$ cat src/rtl/oh_enc_pipe.sv
// rtl/oh_enc_pipe.sv - registered MSB-first one-hot encoder with two-entry skid buffer, optional OH_ENC_PIPE_CHECK_EN multi-hot flag
module oh_enc_pipe #(
    parameter int W  = 16,
    parameter int IW = $clog2(W)
) (
    input  logic          clk,
    input  logic          rst,
    input  logic          i_in_vld,
    input  logic [W-1:0]  i_in_x,
    output logic          o_in_rdy,
    output logic          o_out_vld,
    output logic [IW-1:0] o_out_idx,
    output logic          o_out_zero,
`ifdef OH_ENC_PIPE_CHECK_EN
    output logic          o_out_err,
`endif
    input  logic          i_out_rdy
);

    typedef enum logic [1:0] {EMPTY, ONE, FULL} state_t;

    state_t        state, state_nxt;
    logic          in_rdy_q;
    logic          in_fire, out_fire;
    logic          load_m_enc, load_m_skid, load_s;
    logic [IW-1:0] enc_idx, m_idx, s_idx;
    logic          enc_zero, m_zero, s_zero;

    // Later (higher) set bits overwrite earlier ones, giving MSB-first priority.
    always_comb begin
        enc_idx = '0;
        for (int i = 0; i < W; i++) begin
            if (i_in_x[i]) enc_idx = IW'(i);
        end
    end

    assign enc_zero = ~|i_in_x;

`ifdef OH_ENC_PIPE_CHECK_EN
    logic enc_err, m_err, s_err;

    // Clearing the lowest set bit leaves something only when two or more were set.
    assign enc_err = |(i_in_x & (i_in_x - W'(1)));
`endif

    assign in_fire  = i_in_vld & in_rdy_q;
    assign out_fire = (state != EMPTY) & i_out_rdy;

    always_comb begin
        state_nxt   = state;
        load_m_enc  = 1'b0;
        load_m_skid = 1'b0;
        load_s      = 1'b0;
        case (state)
            EMPTY: begin
                if (in_fire) begin
                    load_m_enc = 1'b1;
                    state_nxt  = ONE;
                end
            end
            ONE: begin
                if (in_fire && out_fire) begin
                    load_m_enc = 1'b1;
                end else if (in_fire) begin
                    load_s    = 1'b1;
                    state_nxt = FULL;
                end else if (out_fire) begin
                    state_nxt = EMPTY;
                end
            end
            FULL: begin
                if (out_fire) begin
                    load_m_skid = 1'b1;
                    state_nxt   = ONE;
                end
            end
            default: state_nxt = EMPTY;
        endcase
    end

    // Ready is computed from next state so it is a plain flop with no path from i_out_rdy.
    always_ff @(posedge clk) begin
        if (rst) begin
            state    <= EMPTY;
            in_rdy_q <= 1'b1;
        end else begin
            state    <= state_nxt;
            in_rdy_q <= (state_nxt != FULL);
        end
    end

    always_ff @(posedge clk) begin
        if (rst) begin
            m_idx  <= '0;
            m_zero <= 1'b0;
            s_idx  <= '0;
            s_zero <= 1'b0;
        end else begin
            if (load_m_enc) begin
                m_idx  <= enc_idx;
                m_zero <= enc_zero;
            end else if (load_m_skid) begin
                m_idx  <= s_idx;
                m_zero <= s_zero;
            end
            if (load_s) begin
                s_idx  <= enc_idx;
                s_zero <= enc_zero;
            end
        end
    end

`ifdef OH_ENC_PIPE_CHECK_EN
    always_ff @(posedge clk) begin
        if (rst) begin
            m_err <= 1'b0;
            s_err <= 1'b0;
        end else begin
            if (load_m_enc)       m_err <= enc_err;
            else if (load_m_skid) m_err <= s_err;
            if (load_s)           s_err <= enc_err;
        end
    end

    assign o_out_err = m_err;
`endif

    assign o_in_rdy   = in_rdy_q;
    assign o_out_vld  = (state != EMPTY);
    assign o_out_idx  = m_idx;
    assign o_out_zero = m_zero;

endmodule

$ cat config.mk
export PLATFORM = asap7
export DESIGN_NAME = oh_enc_pipe
export DESIGN_NICKNAME = d
export VERILOG_FILES = /design/src/rtl/oh_enc_pipe.sv
export SDC_FILE = /design/constraint.sdc
export NUM_CORES = 1
export LEC_CHECK = 0
export BUFFER_PORTS_ARGS = -buffer_cell BUFx4_ASAP7_75t_R
export CAP_MARGIN = 20
export CORE_UTILIZATION = 45
export CORNER = TC
export DETAILED_ROUTE_END_ITERATION = 16
export PLACE_DENSITY = 0.8
export SYNTH_ARGS = -nofsm -noshare
export SYNTH_HDL_FRONTEND = slang
export SYNTH_SLANG_ARGS = --single-unit
$ cat constraint.sdc
# times in ps, capacitances in fF
create_clock -name clk -period 350 [get_ports clk]
set_clock_uncertainty 20 [all_clocks]
set_input_delay 35 -clock clk [delete_from_list [all_inputs] [get_ports clk]]
set_output_delay 35 -clock clk [all_outputs]
set_load 2 [all_outputs]
---- Word-level counts from Yosys, hierarchy flattened ----
Index checks and enable logic that the tools add are counted.
operators by class
  bitwise logic cells ..................... 2
  equal/unequal tests ..................... 3
  mux-type cells .......................... 32
  reduce and logical (&&, ||, !) cells .... 6
operators by type and width
  operator            number
  $mux 4              16
  $reduce_or 16->1    1
  $mux 2              5
  $mux 1              9
  $pmux 2 s3          1
  $reduce_bool 2->1   2
  $and 1x1->1         2
  $eq 2x1->1 const B  1
  $eq 2x2->1 const B  1
  $logic_not 2->1     1
  $ne 2x2->1 const B  1
  $pmux 1 s2          1
  $logic_and 1x1->1   1
  $logic_not 1->1     1
storage, ports and cells
  flip-flop bits (word level) ............. 13

---- Depth between registers and ports, before layout ----
Gate-level depths: netlist of run 1.
  depth in word-level cells ............... 16
  mapped depth ............................ 6
  gate-level depth less buffers ........... 5

---- Worst setup path after synthesis of run 1 ----
Ideal clock, no wire load.
  path kind ............................... flip-flop to flip-flop
  start ................................... register state[1]
  end ..................................... register s_idx[0]
  setup time .............................. 21.0 ps
  data arrival time ....................... 211.1 ps
  required time ........................... 309.0 ps
  period minus slack after synthesis ...... 252.1 ps
  path slack .............................. 97.9 ps
  cell stages (with the launch flop) ...... 6
  buffers on the path ..................... 1
  path through ............................ DFFHQNx1 -> INVx1 -> OR5x1 -> BUFx3 -> NAND2x1 -> AND5x1
between the ends
  longest elaborated chain between the ends .. 5
  elaborated cells between the ends (all ways) .. 6
RTL lines
  item                    line  RTL
  from (decl)             22    state_t state, state_nxt;
  from (signal assigned)  87    state <= state_nxt;
  $reduce_bool 2->1       47    assign out_fire = (state != EMPTY) & i_out_rdy;
  $and 1x1->1             47
  $logic_and 1x1->1       62    if (in_fire && out_fire) begin
  $mux 1                  62
  $mux 1 (*)              54    case (state)
  to (signal assigned)    107   s_idx <= enc_idx;
  to (decl)               26    logic [IW-1:0] enc_idx, m_idx, s_idx;
Mark *: on every way between the ends. The rest lies on a longest branch, timed or not.
A chain may end at the register's enable or synchronous reset.

---- Final worst setup path of run 1 ----
Same ends and word-level chain as after synthesis.

==> metrics.md, run 1 <==
| Metric | Value |
|---|---|
| Final hold slack | `7.04 ps` |
| Drt wl/cell | `1.38 um` |
| Req. time, crit path | `370 ps` |
| Final period util | `0.801` |
| DR WL M3 | `116 um` |
| Comb power frac | `0.301` |
| Uppermost routed layer | `M5` |
| Starting density of the core | `0.479` |
| Critical path's largest stage delay | `83 ps` |
| GPL Wtd Cong | `0.464` |
| Share of cells above drive strength 1 | `0.336` |
| Int Power | `0.0000761 W` |
| Area Overhead vs Synth | `29.0%` |
| Most frequent cells in the layout | `BUFx4, INVx1, OR3x1, DFFHQNx1, NAND2x1` |
| Total track usage | `0.0635` |
| Fin crit period | `280 ps` |
| Hold depth | `3` |
| Static Leak | `13.8 nW` |
| Worst-path fanout max | `12` |
| Worst-case clock buffer depth | `2` |
| VDD IR-drop max | `3110 uV` |
| Synth Cell Area | `13.1 um^2` |
| Vias per cell | `5.94` |
| Mean Syn Cell Area | `0.111 um^2` |
| CP cell instances | `INVx1 -> OR5x1 -> OR3x1 -> AO21x1 -> AND5x1` |
| Clock power share | `0.238` |
| Largest net degree at the start of global routing | `13` |
| Post-synthesis simple-gate area fraction | `0.357` |
| Critical Path AT | `300 ps` |
| Worst-Margin Slew | `95.2 ps` |
| Switching Fraction | `0.288` |
| Setup TNS Final | `0 ps` |
| Reg power frac | `0.461` |
| Routed Wire Length | `253 um` |
| Nets | `167` |
| Clock Pin Slew Worst Setup and Hold Paths | `24 ps` |
| Largest family of logic cells by synthesized area | `simple AND/OR/NAND/NOR gates` |
| Die ar. | `54.8 um^2` |
| Hold_sp | `i_out_rdy` |
| Syn_nets | `138` |
| #FFs+latches synth | `13` |
| # DRC | `0` |
| M4 WL post-DR | `29 um` |
| Vias in the first global route | `1091` |
| Worst reg2reg path depth | `5` |
| Hold Crit Endpoint | `state[1]` |
| Commonest non-fill, non-tap cell in the layout | `BUFx4` |
| DIE HEIGHT | `7.40 um` |
| DRT M2 WL | `98 um` |
| DP HPWL | `212 um` |
| Power per cell area | `6320 mW/mm^2` |
| Max_slew headroom | `0.703` |
| Critical path's top delay family | `simple AND/OR/NAND/NOR gates` |
| Remaining antenna violation count after routing | `0` |
| Post-route cell area | `16.9 um^2` |
| CP Class | `flip-flop to flip-flop` |
| Die Span X | `7.40 um` |
| Status | `finished clean` |
| Cells after synthesis | `118` |
| Io pins | `27` |
| Fmax | `3570 MHz` |
| XOR/XNOR Fraction of Synth Area | `0.0122` |
| Initial drt markers | `32` |
| Compound-Gate Fraction of Synth Area | `0.241` |
| CTS sink count | `13` |
| Final Hold Fails | `0` |
| Final Max Slew Viols | `0` |
| Rows | `19` |
| Clk root buf | `BUFx2` |
| Critical path's slowest cell | `OR5x1` |
| Yosys warning count | `1` |
| Reg-to-Reg End | `s_idx[0]` |
| # diodes | `0` |
| CTS tree | `done` |
| Clk Latency, worst-skew pair | `41 ps` |
| Final non-filler cell total | `184` |
| Worst min-delay path class | `input port to flip-flop` |
| Buf/Inv on CP | `1` |
| Maximum level of the CTS H-tree | `1` |
| Unrepaired setup endpoints after global routing | `no` |
| Adder-cell share of the synthesized area | `0` |
| Setup violations, final | `0` |
| Critical Path Start Type | `flip-flop` |
| GRT overflow | `0` |
| Reg2reg setup slack | `70 ps` |
| Number of buffers created by CTS | `3` |
| Max Cap Viol | `0` |
| Synth cell types | `24` |
| Placed cell areas | `16.6 um^2` |
| Core Region | `27.4 um^2` |
| First-pass GRT wire length | `446 um` |
| Switching power | `0.0000309 W` |
| Crit. End Element | `flip-flop` |
| Placed Instances | `179` |
| Detailed-route via count | `1093` |
| DR pass1 iterations | `2` |
| Sequential area share after synthesis | `0.289` |
| PortBufs | `26` |
| Worst R2R Start | `state[1]` |
## final cells by class
cell class | instances | area, um^2
repair buffers | 27 | 2.73
flip-flops and latches | 13 | 3.79
multi-input cells | 79 | 8.02
well taps | 38 | 1.11
fillers | 162 | 10.5
inverters | 23 | 1.01
clock buffers | 4 | 0.292
## worst max path at each step
stage | start | endpoint | slack [ps] | depth (start not counted)
CTS | state[1] | s_idx[0] | 71 | 5
finish | state[1] | s_idx[0] | 70 | 5
detailed placement | state[1] | s_idx[0] | 74 | 5
floorplan | state[1] | s_idx[0] | 98 | 5
global placement | state[1] | s_idx[0] | 80 | 5
global route | state[1] | s_idx[0] | 63 | 5
## cells in the mapped netlist
cell type / instances / share of area
AND2x2: 1 / 0.0067
AND3x1: 5 / 0.033
AND5x1: 1 / 0.0089
AO21x1: 5 / 0.033
AOI211x1: 1 / 0.013
AOI21x1: 3 / 0.027
AOI221x1: 1 / 0.016
BUFx3: 2 / 0.013
BUFx6f: 1 / 0.011
DFFHQNx1: 13 / 0.29
INVx1: 23 / 0.077
NAND2x1: 10 / 0.067
NOR2x1: 9 / 0.060
NOR2x2: 1 / 0.011
OA211x2: 5 / 0.044
OA21x2: 7 / 0.054
OA22x2: 1 / 0.011
OAI21x1: 1 / 0.0089
OAI22x1: 3 / 0.033
OR2x2: 2 / 0.013
OR3x1: 13 / 0.087
OR4x1: 8 / 0.062
OR5x1: 1 / 0.0089
XNOR2x2: 1 / 0.012
## tightest hold or removal path, stage by stage
cell and delay (ps):
BUFx4 22, OR3x1 18, INVx1 8
## power groups by stage
stage | Combinational (W) | Sequential, W | Clock [W]
2_1_floorplan | 0.0000196 | 0.0000509 | 0
3_5_place_dp | 0.0000321 | 0.0000511 | 0
3_3_place_gp | 0.0000316 | 0.0000511 | 0
5_1_grt | 0.0000338 | 0.0000495 | 0.0000270
4_1_cts | 0.0000324 | 0.0000493 | 0.0000257
6_report | 0.0000322 | 0.0000493 | 0.0000255
## registers in the layout, summed over array words and instances (netlist names)
| register | cells |
|---|---|
| o_out_idx | 4 |
| s_idx | 4 |
| state | 2 |
| o_in_rdy | 1 |
| o_out_zero | 1 |
| s_zero | 1 |
## stage by stage
step	setup WS (ps)	total power, W	utilization
after global placement	80.3	0.0000827	0.604
final	69.5	0.000107	0.618
after CTS	70.5	0.000107	0.618
after global routing	62.6	0.000110	0.618
after detailed placement	74.2	0.0000832	0.604
after floorplan	97.9	0.0000705	-
## metal layers
layer	track usage	vias up
M1	-	462
M3	0.121	69
M6	0	0
M2	0.143	551
M7	0	-
M5	0.0188	0
M4	0.0287	11
## timing repair
item                                    4_1_cts  5_1_grt
hold buffers                                  1        0
endpoints found under the setup margin        0        0
hold endpoints to repair                      2        0
setup buffers                                 0        0
gates resized for setup                       0        0
## cells by family (layout without fill, tap and decap cells)
group / after synthesis / after routing
buf+inv: 26 / 54
simple gates: 51 / 51
flops: 13 / 13
compound gates: 27 / 27
xor+xnor: 1 / 1
(Power assumes the default switching activity.)
==> run 2: changes to the inputs <==
Clock period 350 ps to 290 ps, I/O delays scaled along.
==> run 2 against run 1 <==
Total power rose by 32%. Core utilization rose by 1.1 points. Routed wire length fell by 1.2%. Register-to-register slack got worse by 52 ps. Critical path type unchanged. Highest routed layer unchanged.
==> metrics.md, run 2 (synthesis gave the netlist of run 1 again) <==
| Metric | Value |
|---|---|
| Status | `finished clean` |
| Die Span X | `7.40 um` |
| Drt wl/cell | `1.34 um` |
| CP cell instances | `NOR2x2 -> OR4x1 -> AND3x1 -> OA21x2 -> OR3x1` |
| Worst-Margin Slew | `94.1 ps` |
| Req. time, crit path | `310 ps` |
| Largest net degree at the start of global routing | `11` |
| Total power | `0.000142 W` |
| Worst-path fanout max | `10` |
| Io pins | `27` |
| Final Hold Fails | `0` |
| CTS sink count | `13` |
| DRT M2 WL | `99 um` |
| PortBufs | `26` |
| Crit. End Element | `flip-flop` |
| Vias per cell | `5.62` |
| Critical Path Start Type | `flip-flop` |
| First-pass GRT wire length | `448 um` |
| Clk Latency, worst-skew pair | `41 ps` |
| Routed Wire Length | `250 um` |
| Fmax | `3670 MHz` |
| Post-route cell area | `17.2 um^2` |
| Rows | `19` |
| Vias in the first global route | `1102` |
| CTS tree | `done` |
| # diodes | `0` |
| Unrepaired setup endpoints after global routing | `no` |
| Final period util | `0.939` |
| CP Class | `flip-flop to flip-flop` |
| Maximum level of the CTS H-tree | `1` |
| Reg power frac | `0.420` |
| DR WL M3 | `117 um` |
| Remaining antenna violation count after routing | `0` |
| Clock power share | `0.303` |
| Max Cap Viol | `0` |
| Placed Instances | `180` |
| Share of cells above drive strength 1 | `0.345` |
| DP HPWL | `216 um` |
| Most frequent cells in the layout | `BUFx4, INVx1, OR3x1, DFFHQNx1, NAND2x1` |
| VDD IR-drop max | `4690 uV` |
| Setup violations, final | `0` |
| M4 WL post-DR | `25 um` |
| DIE HEIGHT | `7.40 um` |
| Uppermost routed layer | `M5` |
| GPL Wtd Cong | `0.462` |
| Worst-case clock buffer depth | `2` |
| Core Region | `27.4 um^2` |
| Clk root buf | `BUFx2` |
| Commonest non-fill, non-tap cell in the layout | `BUFx4` |
| DR pass1 iterations | `2` |
| GRT overflow | `0` |
| Switching Fraction | `0.272` |
| Die ar. | `54.8 um^2` |
| Total track usage | `0.0639` |
| Nets | `169` |
| Detailed-route via count | `1045` |
| Max_slew headroom | `0.706` |
| Critical Path AT | `292 ps` |
| Worst min-delay path class | `input port to flip-flop` |
| Critical path's largest stage delay | `75 ps` |
| Power per cell area | `8220 mW/mm^2` |
| Critical path's slowest cell | `DFFHQNx1` |
| Starting density of the core | `0.479` |
| Int Power | `0.000103 W` |
| Placed cell areas | `16.7 um^2` |
| Buf/Inv on CP | `0` |
| Number of buffers created by CTS | `3` |
| Comb power frac | `0.277` |
| Switching power | `0.0000385 W` |
| Critical path's top delay family | `simple AND/OR/NAND/NOR gates` |
| Clock Pin Slew Worst Setup and Hold Paths | `24 ps` |
| Final Max Slew Viols | `0` |
| Initial drt markers | `11` |
| Static Leak | `14.3 nW` |
| Fin crit period | `272 ps` |
| Area Overhead vs Synth | `31.2%` |
| Final non-filler cell total | `186` |
| # DRC | `0` |
| Setup TNS Final | `0 ps` |
## run 2: changes by cell type in the layout (fill, tap and decap cells not counted)
cell | previous run | this run
BUFx10 | 0 | 1
BUFx3 | 0 | 1
## run 2: tightest hold or removal path: cells and delay by family
kind                   cells  cell delay (ps)
buffers and inverters      2               30
and+or+nand+nor            1               18
## run 2: timing repair
action	CTS	global route
setup buffers	0	0
gates resized for setup	0	0
hold buffers	2	0
endpoints found under the hold margin	2	0
## run 2: cell type report
class | instances | area, um^2
sequential | 13 | 3.79
multi-input combinational | 79 | 8.02
timing repair buffer | 29 | 2.89
clock buffer | 4 | 0.423
inverter | 23 | 1.01
fill | 165 | 10.2
tap | 38 | 1.11
## run 2: layer usage
metal	vias up	GRT usage
M7	-	0
M6	0	0
M5	0	0.0188
M4	9	0.0335
M1	466	-
M2	525	0.136
M3	45	0.125
## run 2: power groups by stage
| stage | Clock [W] | Sequential [W] | Combinational [W] |
|---|---|---|---|
| finish | 0.0000429 | 0.0000595 | 0.0000392 |
| detailed placement | 0 | 0.0000617 | 0.0000388 |
| global route | 0.0000450 | 0.0000597 | 0.0000411 |
| global placement | 0 | 0.0000617 | 0.0000383 |
| floorplan | 0 | 0.0000614 | 0.0000236 |
| CTS | 0.0000433 | 0.0000595 | 0.0000394 |
## run 2: per-stage QoR
stage,hold slack [ps],worst slack [ps],utilization
finish,0.516,17.7,0.628
floorplan,6.16,37.9,-
detailed placement,34.5,17.5,0.608
global placement,34.1,22.9,0.608
global route,0.741,11.3,0.628
CTS,0.0766,18.0,0.628
## run 2: final timing paths
kind / slack [ps] / cells after the start / from / end
setup / recovery: 18 / 5 / state[0] / o_out_idx[0]
hold / removal: 0.5 / 3 / i_out_rdy / state[1]
setup reg to reg: 18 / 5 / state[0] / o_out_idx[0]
hold reg to reg: 47 / 2 / s_idx[3] / s_idx[3]
==> run 3: changes to the inputs <==
Settings changed: MAX_ROUTING_LAYER set to M5.
Clock period 290 ps to 270 ps, I/O delays scaled along.
==> run 3 against run 2 <==
Via count rose by 7.7%. Count of clock-buffer cells in the layout did not move. First-iteration DRC count rose by 55%. Combinational power rose by 14%. Clock power fell by 24%. Largest cell class unchanged. Maximum frequency rose by 6.5%. Critical path depth did not move. Sequential share of layout area fell by 0.46 points. Final area rose by 2.1%. Sequential power rose by 7.1%.
==> metrics.md, run 3 (synthesis gave the netlist of run 1 again) <==
| Metric | Value |
|---|---|
| Clk Latency, worst-skew pair | `41 ps` |
| Io pins | `27` |
| Core Region | `27.4 um^2` |
| Number of buffers created by CTS | `3` |
| GRT overflow | `0` |
| Maximum level of the CTS H-tree | `1` |
| Final non-filler cell total | `192` |
| Routed Wire Length | `263 um` |
| Fin crit period | `256 ps` |
| Most frequent cells in the layout | `BUFx4, INVx1, OR3x1, DFFHQNx1, NAND2x1` |
| Critical path's largest stage delay | `71 ps` |
| Setup Fix Bufs, Post-CTS | `0` |
| DP HPWL | `225 um` |
| Rows | `19` |
| DIE HEIGHT | `7.40 um` |
| PortBufs | `26` |
| Final period util | `0.947` |
| Max Cap Viol | `0` |
| Worst-path fanout max | `6` |
| Worst-Margin Slew | `70.8 ps` |
| Share of cells above drive strength 1 | `0.370` |
| Worst R2R Start | `state[0]` |
| Core Util, Final | `0.642` |
| Total power | `0.000141 W` |
| Total track usage | `0.0863` |
| Clock Pin Slew Worst Setup and Hold Paths | `24 ps` |
| # diodes | `0` |
| Vias in the first global route | `1130` |
| Vias per cell | `5.86` |
| DR pass1 iterations | `2` |
| CTS Hold Bufs | `4` |
| GPL Wtd Cong | `0.524` |
| Power per cell area | `8010 mW/mm^2` |
| Detailed-route via count | `1125` |
| Worst reg2reg path depth | `5` |
| Unrepaired setup endpoints after global routing | `no` |
| Initial drt markers | `17` |
| Remaining antenna violation count after routing | `0` |
| Starting density of the core | `0.479` |
| DRT M2 WL | `102 um` |
| Placed Instances | `184` |
| Setup violations, final | `0` |
| Hold_sp | `i_out_rdy` |
| Static Leak | `14.9 nW` |
| Reg2reg setup slack | `14 ps` |
| Critical path's slowest cell | `DFFHQNx1` |
| Die ar. | `54.8 um^2` |
| Critical Path AT | `265 ps` |
| # DRC | `0` |
| Crit. End Element | `flip-flop` |
| Area Overhead vs Synth | `34.0%` |
| Largest net degree at the start of global routing | `11` |
| Post_cts resized | `0` |
| Critical Path Start Type | `flip-flop` |
| Die Span X | `7.40 um` |
| Reg-to-Reg End | `o_out_idx[2]` |
| M4 WL post-DR | `22 um` |
| Worst-case clock buffer depth | `2` |
| Nets | `175` |
| First-pass GRT wire length | `454 um` |
| Final Hold Fails | `0` |
| Hold Crit Endpoint | `state[1]` |
| Status | `finished clean` |
| CTS tree | `done` |
| Setup TNS Final | `0 ps` |
| CP cell instances | `NOR2x2 -> OR4x1 -> BUFx3 -> OAI22x1 -> OA21x2` |
| Final Max Slew Viols | `0` |
| DR WL M3 | `124 um` |
| VDD IR-drop max | `3740 uV` |
| CTS sink count | `13` |
| Clk root buf | `BUFx2` |
| Fmax | `3910 MHz` |
| Worst min-delay path class | `input port to flip-flop` |
| Max_slew headroom | `0.779` |
| Drt wl/cell | `1.37 um` |
| Req. time, crit path | `279 ps` |
| Hold depth | `4` |
| Commonest non-fill, non-tap cell in the layout | `BUFx4` |
| CP Class | `flip-flop to flip-flop` |
==> run 3: routing by layer <==
| metal | up-vias | track usage | share of wire |
|---|---|---|---|
| M1 | 478 | - | - |
| M2 | 571 | 0.145 | 0.39 |
| M3 | 64 | 0.130 | 0.47 |
| M4 | 12 | 0.0184 | 0.084 |
| M5 | 0 | 0.0310 | 0.049 |
| M6 | 0 | - | 0 |
| M7 | - | - | 0 |
==> run 3: layout make-up <==
| type | instances | area, um^2 |
|---|---|---|
| clock buffers | 4 | 0.292 |
| fillers | 152 | 9.83 |
| inverters | 23 | 1.01 |
| multi-input cells | 79 | 8.02 |
| flip-flops and latches | 13 | 3.79 |
| well taps | 38 | 1.11 |
| repair buffers | 35 | 3.38 |
==> run 3: worst max path at each step <==
stage,start,endpoint
finish,state[0],o_out_idx[2]
global route,state[0],o_out_idx[2]
CTS,state[0],o_out_idx[2]
detailed placement,state[0],o_out_idx[2]
global placement,state[0],o_out_idx[2]
floorplan,state[1],s_idx[0]
==> run 3: power by group <==
part           total [W]  switching, W  internal (W)
clock network  0.0000327     0.0000177     0.0000150
registers      0.0000637    0.00000247     0.0000613
logic          0.0000445     0.0000202     0.0000242
==> run 3: metrics by stage <==
stage               hold slack [ps]  instance area [um^2]  setup WS (ps)
floorplan                      4.16                  13.1           17.9
global placement               31.9                  17.0           20.7
detailed placement             32.5                  17.0           13.7
CTS                            14.3                  17.6           14.9
global route                   13.0                  17.6           8.60
finish                         14.6                  17.6           14.2
==> run 3: critical path: cells and delay by family (launching register included) <==
kind | cells | cell delay [ps]
compound gates | 2 | 40
buf+inv | 1 | 34
simple gates | 2 | 78
flops | 1 | 71
